===== config.mk =====
export PLATFORM = asap7
export DESIGN_NAME = bram_drain_axis_tx
export DESIGN_NICKNAME = d
export VERILOG_FILES = /design/src/rtl/bram_drain_pkg.sv /design/src/rtl/bram_drain_row_serializer.sv /design/src/rtl/bram_drain_axis_tx.sv
export SDC_FILE = /design/constraint.sdc
export NUM_CORES = 1
export LEC_CHECK = 0
export BUFFER_PORTS_ARGS = -buffer_cell BUFx2_ASAP7_75t_R
export CORE_MARGIN = 1.2
export CORE_UTILIZATION = 50
export CORNER = BC
export DETAILED_ROUTE_END_ITERATION = 8
export PLACE_DENSITY = 0.76
export SYNTH_ARGS = -nofsm -noshare
export SYNTH_HDL_FRONTEND = slang
export SYNTH_HIERARCHICAL = 1
export SYNTH_MINIMUM_KEEP_SIZE = 0
export SYNTH_SLANG_ARGS = --single-unit

===== constraint.sdc =====
# times in ps, capacitances in fF
create_clock -name clk -period 310 [get_ports clk]
set_input_delay 15.5 -clock clk [delete_from_list [all_inputs] [get_ports clk]]
set_output_delay 15.5 -clock clk [all_outputs]
set_load 1 [all_outputs]

===== src/rtl/bram_drain_pkg.sv =====
// Shared types and default sizing for the BRAM drain-to-AXI-Stream block.
package bram_drain_pkg;

  localparam int DEF_DW         = 16;
  localparam int DEF_NUM_BRAMS  = 16;
  localparam int DEF_ADDR_WIDTH = 9;
  localparam int DEF_DEPTH      = 512;

  typedef enum logic [2:0] {
    ST_IDLE  = 3'd0,
    ST_FETCH = 3'd1,
    ST_LATCH = 3'd2,
    ST_SEND  = 3'd3,
    ST_DONE  = 3'd4
  } drain_state_e;

endpackage


===== src/rtl/bram_drain_row_serializer.sv =====
// Row buffer plus NUM_BRAMS-to-1 word serializer driving the AXI-Stream
// beat registers. A load (re)fills the buffer and presents word 0; each
// handshake advances the beat index. A load wins over a handshake, which lets
// the parent swap in a prefetched row on the final handshake of a row.
module bram_drain_row_serializer
  import bram_drain_pkg::*;
#(
  parameter int DW        = DEF_DW,
  parameter int NUM_BRAMS = DEF_NUM_BRAMS
) (
  input  logic                   clk,
  input  logic                   rst_n,
  input  logic                   load,
  input  logic [NUM_BRAMS*DW-1:0] load_data,
  input  logic                   load_last,
  input  logic                   m_axis_tready,
  output logic [DW-1:0]          m_axis_tdata,
  output logic                   m_axis_tvalid,
  output logic                   m_axis_tlast,
  output logic                   last_hs
);

  localparam int                 IDX_W       = (NUM_BRAMS > 1) ? $clog2(NUM_BRAMS) : 1;
  localparam logic [IDX_W-1:0]   LAST_IDX    = IDX_W'(NUM_BRAMS - 1);
  localparam logic               SINGLE_WORD = (NUM_BRAMS == 1);

  logic [DW-1:0]    row_r [NUM_BRAMS];
  logic [IDX_W-1:0] idx_r;
  logic [IDX_W-1:0] next_idx_s;
  logic             last_row_r;
  logic [DW-1:0]    tdata_r;
  logic             tvalid_r;
  logic             tlast_r;

  assign next_idx_s    = idx_r + IDX_W'(1'b1);
  assign last_hs       = tvalid_r && m_axis_tready && (idx_r == LAST_IDX);
  assign m_axis_tdata  = tdata_r;
  assign m_axis_tvalid = tvalid_r;
  assign m_axis_tlast  = tlast_r;

  // Load a fresh row or step to the next word on each accepted beat.
  always_ff @(posedge clk or negedge rst_n) begin
    if (!rst_n) begin
      for (int i = 0; i < NUM_BRAMS; i++) row_r[i] <= {DW{1'b0}};
      idx_r      <= {IDX_W{1'b0}};
      last_row_r <= 1'b0;
      tdata_r    <= {DW{1'b0}};
      tvalid_r   <= 1'b0;
      tlast_r    <= 1'b0;
    end else if (load) begin
      for (int i = 0; i < NUM_BRAMS; i++) row_r[i] <= load_data[i*DW +: DW];
      idx_r      <= {IDX_W{1'b0}};
      last_row_r <= load_last;
      tdata_r    <= load_data[DW-1:0];
      tvalid_r   <= 1'b1;
      tlast_r    <= load_last && SINGLE_WORD;
    end else if (tvalid_r && m_axis_tready) begin
      if (idx_r == LAST_IDX) begin
        tvalid_r <= 1'b0;
        tlast_r  <= 1'b0;
      end else begin
        idx_r   <= next_idx_s;
        tdata_r <= row_r[next_idx_s];
        tlast_r <= last_row_r && (next_idx_s == LAST_IDX);
      end
    end else begin
      tvalid_r <= tvalid_r;
    end
  end

endmodule


===== src/rtl/bram_drain_axis_tx.sv =====
// Drains NUM_BRAMS parallel BRAMs row by row onto one AXI-Stream, BRAM 0
// word first. Rows are read from (base_addr + r) mod DEPTH.
// Optional feature macro: BRAM_DRAIN_PREFETCH_EN -- when defined, the next row
// is fetched into a second buffer while the current row is sent, so rows
// stream back-to-back; otherwise each row costs a FETCH/LATCH gap.
module bram_drain_axis_tx
  import bram_drain_pkg::*;
#(
  parameter int DW         = DEF_DW,
  parameter int NUM_BRAMS  = DEF_NUM_BRAMS,
  parameter int ADDR_WIDTH = DEF_ADDR_WIDTH,
  parameter int DEPTH      = DEF_DEPTH
) (
  input  logic                           clk,
  input  logic                           rst_n,
  input  logic                           start,
  input  logic [ADDR_WIDTH-1:0]          base_addr,
  input  logic [ADDR_WIDTH:0]            num_rows,
  output logic                           ext_read_mode,
  output logic [NUM_BRAMS*ADDR_WIDTH-1:0] ext_read_addr_flat,
  input  logic [NUM_BRAMS*DW-1:0]        bram_read_data_flat,
  output logic [DW-1:0]                  m_axis_tdata,
  output logic                           m_axis_tvalid,
  input  logic                           m_axis_tready,
  output logic                           m_axis_tlast,
  output logic                           busy,
  output logic                           done
);

  localparam logic [ADDR_WIDTH-1:0] LAST_ADDR = ADDR_WIDTH'(DEPTH - 1);
  localparam logic [ADDR_WIDTH-1:0] ADDR_ZERO = {ADDR_WIDTH{1'b0}};
  localparam logic [ADDR_WIDTH:0]   ROWS_ZERO = {(ADDR_WIDTH+1){1'b0}};
  localparam logic [ADDR_WIDTH:0]   ROWS_ONE  = {{ADDR_WIDTH{1'b0}}, 1'b1};

  // Next row address, wrapping from DEPTH-1 back to 0.
  function automatic logic [ADDR_WIDTH-1:0] next_row_addr(input logic [ADDR_WIDTH-1:0] a);
    if (a >= LAST_ADDR) return ADDR_ZERO;
    else                return a + ADDR_WIDTH'(1'b1);
  endfunction

  drain_state_e            state_r;
  logic [ADDR_WIDTH-1:0]   addr_r;       // address currently driven to the BRAMs
  logic [ADDR_WIDTH-1:0]   next_addr_r;  // address of the following row
  logic [ADDR_WIDTH:0]     rows_rem_r;   // rows still to fetch after the one at addr_r
  logic                    read_mode_r;
  logic                    busy_r;
  logic                    done_r;

  logic                    load_s;
  logic [NUM_BRAMS*DW-1:0] load_data_s;
  logic                    load_last_s;
  logic                    last_hs_s;

`ifdef BRAM_DRAIN_PREFETCH_EN
  logic [NUM_BRAMS*DW-1:0] pf_buf_r;     // prefetched next row
  logic [1:0]              pf_cnt_r;     // cycles until read data for the prefetch is valid
  logic                    pf_have_r;    // a next row has been (or is being) prefetched
`endif

  assign ext_read_mode      = read_mode_r;
  assign ext_read_addr_flat = {NUM_BRAMS{addr_r}};
  assign busy               = busy_r;
  assign done               = done_r;

  // Choose when and what the serializer loads: freshly read data in LATCH,
  // or the prefetched row on the final handshake of the current row.
  always_comb begin
    load_s      = 1'b0;
    load_data_s = bram_read_data_flat;
    load_last_s = (rows_rem_r == ROWS_ZERO);
    if (state_r == ST_LATCH) begin
      load_s = 1'b1;
`ifdef BRAM_DRAIN_PREFETCH_EN
    end else if ((state_r == ST_SEND) && last_hs_s && pf_have_r) begin
      load_s      = 1'b1;
      load_data_s = pf_buf_r;
`endif
    end else begin
      load_s = 1'b0;
    end
  end

  // Drain sequencer: state, row bookkeeping and registered control outputs.
  always_ff @(posedge clk or negedge rst_n) begin
    if (!rst_n) begin
      state_r     <= ST_IDLE;
      addr_r      <= ADDR_ZERO;
      next_addr_r <= ADDR_ZERO;
      rows_rem_r  <= ROWS_ZERO;
      read_mode_r <= 1'b0;
      busy_r      <= 1'b0;
      done_r      <= 1'b0;
`ifdef BRAM_DRAIN_PREFETCH_EN
      pf_buf_r    <= {(NUM_BRAMS*DW){1'b0}};
      pf_cnt_r    <= 2'd0;
      pf_have_r   <= 1'b0;
`endif
    end else begin
      case (state_r)
        ST_IDLE: begin
          done_r <= 1'b0;
          if (start) begin
            busy_r <= 1'b1;
            if (num_rows == ROWS_ZERO) begin
              state_r <= ST_DONE;
              done_r  <= 1'b1;
            end else begin
              state_r     <= ST_FETCH;
              read_mode_r <= 1'b1;
              addr_r      <= base_addr;
              next_addr_r <= next_row_addr(base_addr);
              rows_rem_r  <= num_rows - ROWS_ONE;
            end
          end else begin
            busy_r      <= 1'b0;
            read_mode_r <= 1'b0;
          end
        end
        ST_FETCH: begin
          state_r <= ST_LATCH;
        end
        ST_LATCH: begin
          state_r <= ST_SEND;
`ifdef BRAM_DRAIN_PREFETCH_EN
          if (rows_rem_r != ROWS_ZERO) begin
            addr_r      <= next_addr_r;
            next_addr_r <= next_row_addr(next_addr_r);
            rows_rem_r  <= rows_rem_r - ROWS_ONE;
            pf_cnt_r    <= 2'd2;
            pf_have_r   <= 1'b1;
          end else begin
            pf_have_r   <= 1'b0;
          end
`endif
        end
        ST_SEND: begin
`ifdef BRAM_DRAIN_PREFETCH_EN
          if (pf_cnt_r == 2'd1) pf_buf_r <= bram_read_data_flat;
          if (pf_cnt_r != 2'd0) pf_cnt_r <= pf_cnt_r - 2'd1;
          if (last_hs_s) begin
            if (pf_have_r) begin
              if (rows_rem_r != ROWS_ZERO) begin
                addr_r      <= next_addr_r;
                next_addr_r <= next_row_addr(next_addr_r);
                rows_rem_r  <= rows_rem_r - ROWS_ONE;
                pf_cnt_r    <= 2'd2;
              end else begin
                pf_have_r   <= 1'b0;
              end
            end else begin
              state_r     <= ST_DONE;
              read_mode_r <= 1'b0;
              done_r      <= 1'b1;
            end
          end
`else
          if (last_hs_s) begin
            if (rows_rem_r != ROWS_ZERO) begin
              state_r     <= ST_FETCH;
              addr_r      <= next_addr_r;
              next_addr_r <= next_row_addr(next_addr_r);
              rows_rem_r  <= rows_rem_r - ROWS_ONE;
            end else begin
              state_r     <= ST_DONE;
              read_mode_r <= 1'b0;
              done_r      <= 1'b1;
            end
          end
`endif
        end
        ST_DONE: begin
          state_r     <= ST_IDLE;
          read_mode_r <= 1'b0;
          busy_r      <= 1'b0;
          done_r      <= 1'b0;
        end
        default: begin
          state_r     <= ST_IDLE;
          read_mode_r <= 1'b0;
          busy_r      <= 1'b0;
          done_r      <= 1'b0;
        end
      endcase
    end
  end

  bram_drain_row_serializer #(
    .DW        (DW),
    .NUM_BRAMS (NUM_BRAMS)
  ) u_serializer (
    .clk           (clk),
    .rst_n         (rst_n),
    .load          (load_s),
    .load_data     (load_data_s),
    .load_last     (load_last_s),
    .m_axis_tready (m_axis_tready),
    .m_axis_tdata  (m_axis_tdata),
    .m_axis_tvalid (m_axis_tvalid),
    .m_axis_tlast  (m_axis_tlast),
    .last_hs       (last_hs_s)
  );

endmodule


==> impl_results.md, run 1 <==
- M4 WL: ~1200 um
- Sink Count: ~310
- GR Util M4: approximately 4.0%
- GR Util All Layers: between 10 and 15%
- PortBufs: ~440
- Worst r2r path cells: 5
- Worst R2R End: rows_rem_r[6]
- Final wirelength: around 8500 um
- #FFs+latches synth: around 310
- Cell Rows: 81
- RSZ-0062 raised after global routing: false
- Dpl hpwl: between 5000 and 6000 um
- Clock Root Buffer: BUFx8
- Worst min path class: input pin to flip-flop
- Setup TNS: 0 ps
- # H-tree levels: 1
- Critical path arrival: between 300 and 400 ps
- Max_slew headroom: around 22%
- Nets@finish: roughly 3500
- Vias/cell: between 7 and 8
- Vias in the first global route: 18800
- Synth top area cells: DFFASRHQNx1 49%, AO21x1 11%, NOR2x1 8.3%, BUFx2 7.1%, OA211x2 2.8%
- Placer Congestion: ~0.6
- First-pass GRT wire length: around 11000 um
- Worst r2r src: state_r[2]
- M3 GRT Util: roughly 30%
- Placeable Area: about 480 um2
- Setup crit end kind: flip-flop
- Area growth syn-to-layout: 49.0%
- Hold path cells: 5
- Commonest non-fill, non-tap cell in the layout: BUFx2
- M2 WL: about 2300 um
- Die height: between 20 and 25 um
- Fmax: ~3600 MHz
- DRC: 0
- Synth area leader: DFFASRHQNx1
- Critical-path top delay cell: DFFASRHQNx1
- Num CTS Buffers: 18
- Pre-Repair DR Iteration Count: 5
- Cell count after placement: 2366
- DIE AREA: 597 um2
- I/O pins: roughly 440
- # diodes: 0
- Critical-path maximum fanout: 19
- Post-synthesis cell count: approximately 1700
- CP peak stage delay: 72 ps
- Total number of yosys warnings: 33
- Yosys top cell area share: 48.9%
- Commonest cells after routing, fill and taps aside: 1472 x BUFx2, 313 x AO21x1, 313 x DFFASRHQNx1, 313 x TIEHIx1, 230 x NOR2x1
- Hold Vio Cnt, Final: 0
- M2 Use GR: 30.9%
- Initial Util: about half
- Global route total overflow: 0
- Final period utilization: between 90% and 100%
- Crit path required time: approximately 360 ps
- Status: finished clean
- Critical path class: flip-flop to flip-flop
- Final Max Tran Viols: 0
- Worst Hold End: next_addr_r[5]
- LEAKAGE: roughly 180 nW
- Sequential area share after synthesis: around 49%
- P per Cell Area: between 20000 and 25000 nW/um2
- CP Launch Type: flip-flop
- Post-DRT Antenna Nets: 0
- Slew at the pin closest to its max-slew limit: roughly 250 ps
- Via count: roughly 24000
- Die width: 24.4 um
- Layout cell share with drive strength beyond 1: 54.6%
- Setup violators final: 0
- Max_cap viols: 0
- Largest net degree at the start of global routing: 74
- Clk_skew: about 7.3 ps
- CTS tree: built
- Tmin final: 281 ps
- Routed wl M3: roughly 4400 um
- Synth unique cells: 39
- Reg clk slew, reported paths: between 15 and 20 ps
- CTS-repair resized insts: 0
- Worst skew pair latency: about 70 ps
- Max Root-Sink Buffers: 3
- VDD IR max: roughly 16 mV
- WL per Instance: roughly 2.5 um
- Mean Syn Cell Area: 0.146 um2
- GRT Max-Usage Layer: M2
- R2r setup slk: 29 ps
- Number of DRC markers in iteration 0: about 700
- Fin cells: between 3000 and 4000
- Hold_sp: base_addr[5]
- CP Cell Sequence: NAND2x1 -> AOI21x1 -> OA211x2 -> OAI22x1 -> BUFx2
- Mapped cell area: 243 um2
-- where the power goes --
part	leakage, nW	internal, mW	total [mW]	switching, mW
clock network	7.13	0.612	1.20	0.589
registers	35.0	2.37	2.96	0.593
logic	141	2.51	4.54	2.04
total	183	5.49	8.70	3.22
-- cells by family after synthesis --
kind of cell    Yosys count  share of synthesized area, %
buf+inv                 346                          9.53
simple gates            397                          14.6
flops                   313                          48.9
xor+xnor                 17                          1.13
other cells               2                        0.0360
compound gates          587                          25.8
-- what timing repair did --
action | 4_1_cts | 5_1_grt
hold buffers | 481 | 548
endpoints found under the hold margin | 502 | 308
setup buffers | 0 | 0
-- sequential cells by signal (all words and copies together) (netlist names) --
name                        count
u_serializer/m_axis_tvalid      1
done                            1
ext_read_mode                   1
u_serializer/last_row_r         1
addr_r                          9
rows_rem_r                     10
u_serializer/row_r            256
next_addr_r                     9
u_serializer/idx_r              4
u_serializer/m_axis_tdata      16
u_serializer/m_axis_tlast       1
busy                            1
state_r                         3
-- synth_stat cells --
master	number
AND2x2	66
AND3x1	11
AND4x1	9
AND5x1	3
AO21x1	313
AO221x1	21
AO222x2	11
AO22x1	9
AO32x1	13
AOI21x1	17
AOI221x1	3
AOI22x1	3
BUFx2	237
BUFx3	9
BUFx4f	2
BUFx6f	5
DFFASRHQNx1	313
INVx1	90
INVx2	3
NAND2x1	35
NAND2x2	2
NAND3x1	1
NOR2x1	230
NOR2x2	1
NOR3x2	1
OA211x2	58
OA21x2	42
OA222x2	2
OA22x2	26
OAI21x1	26
OAI22x1	43
OR2x2	7
OR3x1	26
OR3x2	1
OR4x1	4
TIEHIx1	2
XNOR2x1	1
XNOR2x2	13
XOR2x2	3
-- area by class of cell --
| cell class | instances | area (um2) |
|---|---|---|
| fillers | 2036 | 119 |
| flip-flops and latches | 313 | 119 |
| repair buffers | 1513 | 112 |
| multi-input cells | 1001 | 101 |
| tie cells | 313 | 13.7 |
| clock buffers | 24 | 6.55 |
| well taps | 162 | 4.72 |
| inverters | 93 | 4.11 |
| clock inverters | 8 | 1.02 |
-- layer usage --
layer / share of wire, % / up-vias
M1: - / 8428
M2: 27 / 12600
M3: 52 / 2596
M4: 14 / 457
M5: 6.2 / 6
M6: 0.024 / 2
M7: 0.083 / -
-- worst max path at each step --
stage                           from                      endpoint  slack (ps)
6_report                  state_r[2]                 rows_rem_r[6]          29
5_1_grt                   state_r[2]                 rows_rem_r[6]          22
4_1_cts        u_serializer/idx_r[0]  u_serializer/m_axis_tdata[2]          34
3_5_place_dp   u_serializer/idx_r[0]  u_serializer/m_axis_tdata[2]          38
3_3_place_gp   u_serializer/idx_r[0]  u_serializer/m_axis_tdata[3]          43
2_1_floorplan  u_serializer/idx_r[1]                 rows_rem_r[9]          48
-- worst max-delay path: cells and delay by family (launching register included) --
| kind | cells | cell delay, ps |
|---|---|---|
| compound gates | 3 | 117 |
| flops | 1 | 72 |
| simple gates | 1 | 54 |
| buf+inv | 1 | 16 |
-- through the flow --
| step | hold WS [ps] | power, mW | cell area [um2] | setup WS, ps | util [%] |
|---|---|---|---|---|---|
| after floorplan | -1.40 | 6.03 | 256 | 48.2 | - |
| after global placement | 17.8 | 6.61 | 279 | 42.6 | 58.0 |
| after detailed placement | 17.6 | 6.65 | 279 | 37.9 | 58.0 |
| after CTS | -41.0 | 8.27 | 322 | 33.6 | 66.9 |
| after global routing | 0.515 | 8.89 | 362 | 21.9 | 75.2 |
| final | 1.87 | 8.70 | 362 | 29.1 | 75.2 |
No activity file was read; power rests on OpenSTA's default activity.
==> run 2: changes to the inputs <==
- RECOVER_POWER: unset -> 25
==> run 2 against run 1 <==
Compared with the run above: maximum frequency decreased by 0.45%; clock power about the same; power about the same; via count increased by 0.12%; utilization decreased by 0.067 points; clock-buffer cell count unchanged; cell area about the same; cell count unchanged; register-to-register slack about the same; die area unchanged; critical endpoint is now u_serializer/m_axis_tdata[2]; largest power group unchanged.
==> impl_results.md, run 2 (same netlist as run 1, synthesis figures left out) <==
- Status: finished clean
- Layout cell share with drive strength beyond 1: 54.6% (unchanged)
- Hold Vio Cnt, Final: 0 (unchanged)
- # H-tree levels: 1 (unchanged)
- Worst min path class: input pin to flip-flop
- Max_slew headroom: 21.8% (+0.16 points)
- CP Cell Sequence: BUFx3 -> OA21x2 -> BUFx3 -> NOR2x1 -> OR3x1 -> OA211x2 -> OA21x2 -> AO221x1
- Worst Hold End: next_addr_r[5]
- Largest net degree at the start of global routing: 74 (unchanged)
- Vias/cell: 7.03 (+0.12%)
- LEAKAGE: 183 nW (-0.21%)
- Tmin final: 282 ps (+1.27 ps)
- Placeable Area: 481 um2 (unchanged)
- Max Root-Sink Buffers: 3 (unchanged)
- Hold path cells: 5 (unchanged)
- Critical path class: flip-flop to flip-flop
- Num CTS Buffers: 18 (unchanged)
- Pre-Repair DR Iteration Count: 4 (-1)
- GR Util All Layers: 14.1% (unchanged)
- Slew at the pin closest to its max-slew limit: 250 ps (-0.506 ps)
- Critical-path maximum fanout: 42 (+23)
- DRC: 0 (unchanged)
- RSZ-0062 raised after global routing: false
- Post-DRT Antenna Nets: 0 (unchanged)
- Worst r2r src: u_serializer/idx_r[2]
- CTS tree: built
- Final Max Tran Viols: 0 (unchanged)
- Final wirelength: 8480 um (+0.13%)
- Vias in the first global route: 18800 (unchanged)
- Nets@finish: 3532 (unchanged)
- Clk network pwr share: 13.8% (about the same)
- VDD IR max: 15.5 mV (about the same)
- Sink Count: 313 (unchanged)
- Final period utilization: 91.0% (+0.41 points)
- Via count: 24100 (+0.12%)
- Critical path arrival: 344 ps (+10 ps)
- CP Launch Type: flip-flop
- DIE AREA: 597 um2 (unchanged)
- Area growth syn-to-layout: 48.8% (about the same)
- Die height: 24.4 um (unchanged)
- Initial Util: 50.5% (unchanged)
- Worst R2R End: u_serializer/m_axis_tdata[2]
- Max_cap viols: 0 (unchanged)
- R2r setup slk: 28 ps (about the same)
- Seq pwr share: 34.0% (about the same)
- I/O pins: 444 (unchanged)
- Max reg flops: 256 (unchanged)
- Reg clk slew, reported paths: 15 ps (about the same)
- P per Cell Area: 24100 nW/um2 (+0.11%)
- Commonest cells after routing, fill and taps aside: 1478 x BUFx2, 313 x AO21x1, 313 x DFFASRHQNx1, 313 x TIEHIx1, 230 x NOR2x1
- Cell-internal power: 5.49 mW (about the same)
- Dpl hpwl: 5170 um (unchanged)
- Worst skew pair latency: 70 ps (about the same)
- Setup TNS: 0 ps (unchanged)
- Number of DRC markers in iteration 0: 789 (+13%)
- Critical-path top delay cell: DFFASRHQNx1
- Setup crit end kind: flip-flop
- Largest Register: u_serializer/row_r
- Clock Root Buffer: BUFx8
- Commonest non-fill, non-tap cell in the layout: BUFx2
- Post-layout power: 8.71 mW (about the same)
- Hold_sp: base_addr[5]
- Die width: 24.4 um (unchanged)
- WL per Instance: 2.47 um (+0.13%)
- # diodes: 0 (unchanged)
- Fmax: 3540 MHz (-0.45%)
- Global route total overflow: 0 (unchanged)
- Clk_skew: 7.56 ps (+0.222 ps)
- Placer Congestion: 0.608 (unchanged)
- Combinational Power Share: 52.2% (about the same)
- Switching power: 3.22 mW (about the same)
- Crit path required time: 372 ps (+8 ps)
- Post-CTS Setup Repair Bufs: 0 (unchanged)
- CP peak stage delay: 51 ps (-21 ps)
- First-pass GRT wire length: 10600 um (unchanged)
- Worst r2r path cells: 8 (+3)
- Setup violators final: 0 (unchanged)
- PortBufs: 443 (unchanged)
- Switching share of total power: 37.0% (about the same)
- Cell Rows: 81 (unchanged)
run 2: layout make-up:
type                    instances  area (um2)
clock buffers                  24        6.55
clock inverters                 8        1.02
fillers                      2043         119
inverters                      93        4.11
multi-input cells            1001         101
flip-flops and latches        313         119
well taps                     162        4.72
tie cells                     313        13.7
repair buffers               1513         112
run 2: through the flow:
stage / setup slack [ps] / std cells / area (um2) / hold slack, ps / utilization [%]
2_1_floorplan: 48.2 / 1973 / 256 / -1.40 / -
3_3_place_gp: 42.6 / 2366 / 279 / 17.8 / 58.0
3_5_place_dp: 37.9 / 2366 / 279 / 17.6 / 58.0
4_1_cts: 33.6 / 2879 / 322 / -41.0 / 66.9
5_1_grt: 21.9 / 3427 / 361 / 0.515 / 75.1
6_report: 27.8 / 3427 / 361 / 1.93 / 75.1
run 2: metal layers:
metal	routed length, um	GRT usage, %	vias to the layer above
M1	-	-	8428
M2	2320	30.9	12600
M3	4410	29.5	2630
M4	1210	4.00	442
M5	521	4.53	5
M6	1	0	2
M7	7	0	-
run 2: power by group through the flow:
| stage | sequential, mW | clock, mW | combinational (mW) |
|---|---|---|---|
| after floorplan | 2.84 | 0 | 3.18 |
| after global placement | 2.97 | 0 | 3.64 |
| after detailed placement | 2.97 | 0 | 3.68 |
| after CTS | 2.94 | 1.18 | 4.14 |
| after global routing | 2.98 | 1.23 | 4.68 |
| final | 2.96 | 1.20 | 4.54 |
run 2: worst max path at each step:
stage	start	endpoint	slack, ps	cells after the start
5_1_grt	state_r[2]	rows_rem_r[6]	22	5
2_1_floorplan	u_serializer/idx_r[1]	rows_rem_r[9]	48	11
4_1_cts	u_serializer/idx_r[0]	u_serializer/m_axis_tdata[2]	34	8
3_3_place_gp	u_serializer/idx_r[0]	u_serializer/m_axis_tdata[3]	43	8
6_report	u_serializer/idx_r[2]	u_serializer/m_axis_tdata[2]	28	8
3_5_place_dp	u_serializer/idx_r[0]	u_serializer/m_axis_tdata[2]	38	8
run 2: worst max-delay path: cells and delay by family (launching register included):
family                 cells  cell delay, ps
and+or+nand+nor            2              60
AOI/OAI and AO/OA          4              89
DFF                        1              51
buffers and inverters      2              70
run 2: timing repair:
action	CTS	global route
hold buffers	481	548
endpoints found under the hold margin	502	308
resized for setup	0	0
